$ cat config.mk
export PLATFORM = asap7
export DESIGN_NAME = mult_job_sequencer
export DESIGN_NICKNAME = d
export VERILOG_FILES = /design/src/rtl/mjs_pkg.sv /design/src/rtl/mjs_operand_fifo.sv /design/src/rtl/mult_job_sequencer.sv
export SDC_FILE = /design/constraint.sdc
export NUM_CORES = 1
export LEC_CHECK = 0
export ABC_AREA = 1
export BUFFER_PORTS_ARGS = -buffer_cell BUFx3_ASAP7_75t_R
export CAP_MARGIN = 25
export CORE_MARGIN = 1
export CORE_UTILIZATION = 37
export CORNER = WC
export CTS_CLUSTER_SIZE = 40
export DETAILED_ROUTE_END_ITERATION = 16
export SLEW_MARGIN = 20
export SYNTH_ARGS = -nofsm -noshare
export SYNTH_HDL_FRONTEND = slang
export SYNTH_SLANG_ARGS = --single-unit
$ cat constraint.sdc
# times in ps, capacitances in fF
create_clock -name clk -period 650 [get_ports clk]
set_input_delay 0 -clock clk [delete_from_list [all_inputs] [get_ports clk]]
set_output_delay 0 -clock clk [all_outputs]
set_load 1 [all_outputs]
$ cat src/rtl/mjs_pkg.sv
// Shared types and helpers for the multiplier job sequencer.
// Holds the FSM state enum, default widths and a pointer-width helper.
package mjs_pkg;

    localparam int DEF_WIDTH = 16;
    localparam int DEF_RES_W = 2 * DEF_WIDTH;

    typedef enum logic [1:0] {
        IDLE,
        ISSUE,
        WAIT,
        OUT
    } state_t;

    function automatic int clog2(input int value);
        int r;
        r = 0;
        while ((1 << r) < value) begin
            r++;
        end
        return r;
    endfunction

endpackage

$ cat src/rtl/mjs_operand_fifo.sv
// Synchronous operand FIFO with wrap-bit pointers; head read combinationally.
// Ports: clk, rst (sync, active high), push/din, pop/dout, full, empty.
module mjs_operand_fifo
    import mjs_pkg::*;
#(
    parameter int W     = DEF_RES_W,
    parameter int DEPTH = 4
) (
    input  logic         clk,
    input  logic         rst,
    input  logic         push,
    input  logic [W-1:0] din,
    input  logic         pop,
    output logic [W-1:0] dout,
    output logic         full,
    output logic         empty
);

    localparam int AW = clog2(DEPTH);

    logic [AW:0]  wr_ptr;
    logic [AW:0]  rd_ptr;
    logic [W-1:0] mem [DEPTH];

    assign empty = (wr_ptr == rd_ptr);
    assign full  = (wr_ptr[AW] != rd_ptr[AW]) &&
                   (wr_ptr[AW-1:0] == rd_ptr[AW-1:0]);
    assign dout  = mem[rd_ptr[AW-1:0]];

    always_ff @(posedge clk) begin
        if (rst) begin
            wr_ptr <= '0;
            rd_ptr <= '0;
        end else begin
            if (push && !full) begin
                mem[wr_ptr[AW-1:0]] <= din;
                wr_ptr <= wr_ptr + 1'b1;
            end
            if (pop && !empty) begin
                rd_ptr <= rd_ptr + 1'b1;
            end
        end
    end

endmodule

$ cat src/rtl/mult_job_sequencer.sv
// Feeds buffered operand pairs to the leading-one multiplier one job at a
// time, answers zero operands locally and streams products out.
// Ports: clk/rst; in_valid/in_ready/in_a/in_b operand stream;
// mul_start/mul_a/mul_b/mul_done/mul_result/mul_rst multiplier side;
// out_valid/out_ready/out_result/out_err result stream; busy status.
// Optional watchdog on the multiplier wait: define MJS_TIMEOUT_EN.
module mult_job_sequencer
    import mjs_pkg::*;
#(
    parameter int WIDTH       = DEF_WIDTH,
    parameter int DEPTH       = 4,
    parameter int TIMEOUT_CYC = 1023
) (
    input  logic               clk,
    input  logic               rst,
    input  logic               in_valid,
    output logic               in_ready,
    input  logic [WIDTH-1:0]   in_a,
    input  logic [WIDTH-1:0]   in_b,
    output logic               mul_start,
    output logic [WIDTH-1:0]   mul_a,
    output logic [WIDTH-1:0]   mul_b,
    input  logic               mul_done,
    input  logic [2*WIDTH-1:0] mul_result,
    output logic               mul_rst,
    output logic               out_valid,
    input  logic               out_ready,
    output logic [2*WIDTH-1:0] out_result,
    output logic               out_err,
    output logic               busy
);

    state_t state;
    state_t state_nxt;

    logic [2*WIDTH-1:0] head;
    logic fifo_full;
    logic fifo_empty;
    logic pop;
    logic zero_op;
    logic done_hit;
    logic expire;

    mjs_operand_fifo #(
        .W     (2 * WIDTH),
        .DEPTH (DEPTH)
    ) u_fifo (
        .clk   (clk),
        .rst   (rst),
        .push  (in_valid),
        .din   ({in_a, in_b}),
        .pop   (pop),
        .dout  (head),
        .full  (fifo_full),
        .empty (fifo_empty)
    );

    // The multiplier's leading-one search hangs on zero, so skip it.
    assign zero_op = (head[2*WIDTH-1:WIDTH] == '0) ||
                     (head[WIDTH-1:0] == '0);

    assign in_ready  = !fifo_full;
    assign done_hit  = (state == WAIT) && mul_done;
    assign mul_start = (state == ISSUE);
    assign out_valid = (state == OUT);
    assign busy      = !fifo_empty || (state != IDLE);
    assign mul_rst   = rst || expire;

`ifdef MJS_TIMEOUT_EN
    localparam int CNT_W = clog2(TIMEOUT_CYC + 1);
    localparam logic [CNT_W-1:0] CNT_LAST = CNT_W'(TIMEOUT_CYC - 1);

    logic [CNT_W-1:0] wait_cnt;
    logic             err_q;

    always_ff @(posedge clk) begin
        if (rst || state == ISSUE) begin
            wait_cnt <= '0;
        end else if (state == WAIT) begin
            wait_cnt <= wait_cnt + 1'b1;
        end
    end

    // Fires in the last allowed WAIT cycle; a same-cycle done wins.
    assign expire = (state == WAIT) && !mul_done &&
                    (wait_cnt == CNT_LAST);

    always_ff @(posedge clk) begin
        if (rst) begin
            err_q <= 1'b0;
        end else if (pop) begin
            err_q <= 1'b0;
        end else if (expire) begin
            err_q <= 1'b1;
        end
    end

    assign out_err = err_q;
`else
    logic [31:0] unused_timeout;

    assign unused_timeout = 32'(TIMEOUT_CYC);
    assign expire         = 1'b0;
    assign out_err        = 1'b0;
`endif

    always_ff @(posedge clk) begin
        if (rst) begin
            state <= IDLE;
        end else begin
            state <= state_nxt;
        end
    end

    always_comb begin
        state_nxt = state;
        pop       = 1'b0;
        unique case (state)
            IDLE: begin
                if (!fifo_empty) begin
                    pop       = 1'b1;
                    state_nxt = zero_op ? OUT : ISSUE;
                end
            end
            ISSUE: begin
                state_nxt = WAIT;
            end
            WAIT: begin
                if (mul_done || expire) begin
                    state_nxt = OUT;
                end
            end
            OUT: begin
                if (out_ready) begin
                    state_nxt = IDLE;
                end
            end
            default: begin
                state_nxt = IDLE;
            end
        endcase
    end

    always_ff @(posedge clk) begin
        if (rst) begin
            mul_a      <= '0;
            mul_b      <= '0;
            out_result <= '0;
        end else begin
            if (pop) begin
                mul_a <= head[2*WIDTH-1:WIDTH];
                mul_b <= head[WIDTH-1:0];
                if (zero_op) begin
                    out_result <= '0;
                end
            end
            if (done_hit) begin
                out_result <= mul_result;
            end else if (expire) begin
                out_result <= '0;
            end
        end
    end

endmodule

## Yosys cells after proc, flatten, opt, wreduce, memory -nomap -nowiden

Memory sizes are Yosys's and may differ from the RTL's. A register that Yosys moved wholly into a read port is not among the register bits.
Index checks and enable logic that the tools add are counted.

- Bits in registers: 72
- RAM bits: 128
- Output and inout bits: 70
- Logic and storage cells: 49
- Memories: 1

- Add/subtract/negate cells: 2
- Equality and inequality tests: 9
- Multiplexer cells: 15
- Reductions and logical operators: 16

Memories:

| name | words | bits a word | rd ports | clocked after memory_dff | wr ports | line | RTL |
|---|---|---|---|---|---|---|---|
| u_fifo.mem | 4 | 32 | 1 | 1 | 1 | mjs_operand_fifo.sv:23 | `logic [W-1:0] mem [DEPTH];` |

Operators by type and width:

| kind | number |
|---|---|
| 32-bit 2-to-1 mux | 3 |
| 16-bit zero test | 2 |
| 2-bit 2-to-1 mux | 6 |
| 2-bit case mux with 4 select lines | 1 |
| 3-bit by 1-bit adder with 3-bit output (second input constant) | 2 |
| 2-bit nonzero test | 3 |
| 1-bit 2-to-1 mux | 5 |
| 2-bit equality test (second input constant) | 2 |
| 1-bit logical AND | 4 |
| 2-bit inequality test (second input constant) | 2 |
| 3-bit equality test | 1 |
| 3-bit AND reduction | 1 |
| 2-bit by 1-bit equality test with 1-bit output (second input constant) | 1 |
| 2-bit equality test | 1 |
| 1-bit zero test | 2 |
| 2-bit zero test | 1 |
| 1-bit logical OR | 2 |
| 2-bit by 1-bit inequality test with 1-bit output (second input constant) | 1 |
| 2-bit AND reduction | 1 |
| 1-bit inequality test | 1 |

## Logic depth before layout (Yosys ltp)

- Depth after elaboration: 7
- Depth in mapped cells: 13
- Gate-level depth less buffers: 10

## By module

A second synthesis with hierarchy kept.

- Cell total of the unflattened synthesis: 1336
- Area, all modules: 165.629 um2

Modules (own cells, without submodules):

| module | times used | cells each | area each (um2) |
|---|---|---|---|
| mjs_operand_fifo | 1 | 935 | 118.098 |
| mult_job_sequencer | 1 | 401 | 47.531 |

## Worst setup path after synthesis

No wires, ideal clock.

- Path type: register to register
- Start point: register with a tool-made name
- End point: register out_result[10]
- Arrival time: 494.7 ps
- Path slack: 125.3 ps
- Stages on the path, launching flop included: 13
- Buffers on the path: 3
- Period minus slack after synthesis: 524.7 ps
- Cell sequence: DFFHQNx1 > BUFx12f > BUFx6f > OAI21x1 > NOR2x1 > OAI22x1 > NOR2x1 > NAND2x1 > NOR2x1 > OAI21x1 > BUFx12f > NAND3x1 > AOI21x1

RTL lines:

| element | line | RTL |
|---|---|---|
| end signal: assignment | mult_job_sequencer.sv:158 | `out_result <= mul_result;` |
| end: declaration | mult_job_sequencer.sv:28 | `output logic [2*WIDTH-1:0] out_result,` |

==> metrics <==
# setup viols final 0; htree depth 1; final worst slack 21.8 ps; M2 Wirelength 1310 um; fillers 1897; Root Buffer BUFx4; net count after synthesis 1143; GP Congestion 0.539; leading area contributor after synthesis DFFHQNx1; clock buffer count from CTS 27; Final Hold Fails 0; antenna viol nets, final 0; P per Cell Area 7270 nW/um^2; share of layout cells above drive strength 1 41.5%; Synth async-reset ratio 0%; later-pin clock latency in the skew report 147 ps; aggregate routed wire length 3090 um; Mapped Area 142 um^2; clk sinks 202; post-synth cell types 29; first-pass GRT wire length 4680 um; Final min period 628 ps; worst vdd ir 2420 uV; Max Slew Vio Count 0; Clock Power Share 19.2%; ant diodes 0; Seq pwr share 37.9%; Crit path buffers/inverters 2; final hold slack 14.0 ps; CTS tree done; vias in the first global route 9560; crit-path max FO 64; core footprint 380 um^2; Placed Cells 1287; final instance count without filler cells 1706; Buffers on Ports 137; highest clock rate 1590 MHz; Yosys reg bits 202; CP most frequent cell NOR2x1; Worst-path clk slew 23 ps; Post-Syn Instances 1074; Place WS 19.5 ps; Reg area 59.0 um^2; chip height 21.6 um; crit end category flip-flop; status finished, final reports clean; Setup Buffers After CTS 0; die area 466 um^2; post-synthesis sequential area ratio 41.5%; Synth area leaders DFFHQNx1 42%, NOR2x1 18%, AO21x1 8.1%, OAI21x1 6.3%, NAND3x1 3.6%; Site Rows 72; M3 wire length 1450 um; Synth top area share 41.5%; Max-Cap Viols 0; Post-DP HPWL 1850 um; Clock Skews 13.7 ps; Slew @ Worst Pin 221 ps; Largest delay share family, worst path simple AND/OR/NAND/NOR gates; iteration count of the initial detailed-routing pass 3; Worst path max stage delay 149 ps; most frequent cell after synthesis NOR2x1; CP startpoint kind flip-flop; critical path required time 783 ps; DR WL/cell 1.81 um; switching pwr 470 uW; Initial Util 37.3%; slew margin rel. 31.1%; largest net degree at the start of global routing 65; critical path type reg -> reg; leading cell types by count after synthesis 292 x NOR2x1, 202 x DFFHQNx1, 132 x AO21x1; crit-path cells CKINVDCx10 -> NOR2x1 -> NOR2x1 -> OAI22x1 -> NOR2x1 -> NAND2x1 -> NOR2x1 -> OAI21x1 -> BUFx5 -> NAND3x1 -> AOI21x1; area occupied by multi-input gates 69.4 um^2; critical path arrival 761 ps; CTS Buffer Depth 3; syn avg cell area 0.132 um^2; DR iter-0 viols 194; Gate power share 42.9%; Chip Width 21.6 um; Switching Share 35.0%; Final period util 96.7%; final routed DRC violation total 0; number of synthesis warnings 1; DR vias/cell 6.14; M4 wire length 233 um; DR vias 10500; Tot Pwr 1340 uW; GRT overflow 0; leak pwr 2.27 uW; Top FF cell, synth DFFHQNx1; fin nets 1611; layout overhead on the synthesized area 30.2%; Total Routing Usage GR 7.61%; slowest stage cell, crit path DFFHQNx3; internal power 871 uW; min-delay worst type in -> reg; IO Count 139
[worst paths after layout]
check | to | from | slack [ps] | depth (start not counted)
worst max-delay path | out_result[3] | flip-flop | 22 | 11
worst min-delay path | state[0] | mul_done | 14 | 8
worst max register to register | out_result[3] | flip-flop | 22 | 11
worst min register to register | u_fifo.rd_ptr[2] | u_fifo.rd_ptr[2] | 107 | 2
[worst min-delay path, stage by stage]
cell,delay [ps]
BUFx2,24
BUFx3,26
BUFx2,27
INVx1,10
BUFx2,26
AOI21x1,17
AND3x1,23
BUFx2,26
[repair_timing]
| item | CTS | global route |
|---|---|---|
| hold buffers | 268 | 102 |
| resized for setup | 0 | 5 |
| setup endpoints to repair | 0 | 30 |
| endpoints found under the hold margin | 165 | 55 |
[cell usage in the layout, fill, tap and decap left out, types with 34 or more instances in the layout]
cell / n
NAND2x1: 40
NOR2x1: 292
AO21x1: 132
OAI21x1: 76
BUFx3: 139
BUFx2: 381
OA21x2: 47
DFFHQNx1: 200
AOI21x1: 34
INVx1: 75
[kinds of logic after synthesis]
group | synth area share (%)
buffers and inverters | 9.54
AOI/OAI and AO/OA | 23.1
DFF | 41.5
and+or+nand+nor | 25.4
other | 0.0308
xor gates and xnor gates | 0.339
[power by group through the flow]
stage | registers [uW] | logic, uW | clock network [uW]
5_1_grt | 515 | 610 | 272
3_5_place_dp | 519 | 531 | 0
6_report | 510 | 576 | 258
4_1_cts | 509 | 568 | 262
3_3_place_gp | 519 | 529 | 0
2_1_floorplan | 508 | 488 | 0
[area by class of cell]
type	instances	area share, %
clock inverters	1	0.0632
clock buffers	48	3.74
inverters	81	2.16
multi-input cells	704	37.6
repair buffers	525	22.2
tie cells	1	0.0237
flip-flops and latches	202	31.9
well taps	144	2.27
[flip-flops by register name (all words and copies together) (netlist names), named ones only]
signal	count
mul_b	16
state	2
u_fifo.wr_ptr	3
mul_a	16
u_fifo.mem	128
out_result	32
u_fifo.rd_ptr	3
[metal layers]
metal,track usage (%),share of wire [%],up-vias
M7,0,0,-
M6,0,0,0
M5,1.68,3.2,0
M4,1.55,7.5,99
M3,15.0,47,452
M2,18.8,42,5524
M1,-,-,4397
[through the flow]
step	cell area, um^2	TNS [ps]	utilization [%]
2_1_floorplan	142	0	-
3_3_place_gp	150	0	39.6
3_5_place_dp	150	0	39.6
4_1_cts	177	0	46.6
5_1_grt	185	-0.136	48.6
6_report	185	0	48.6
Power figures use the tool's default switching activity.
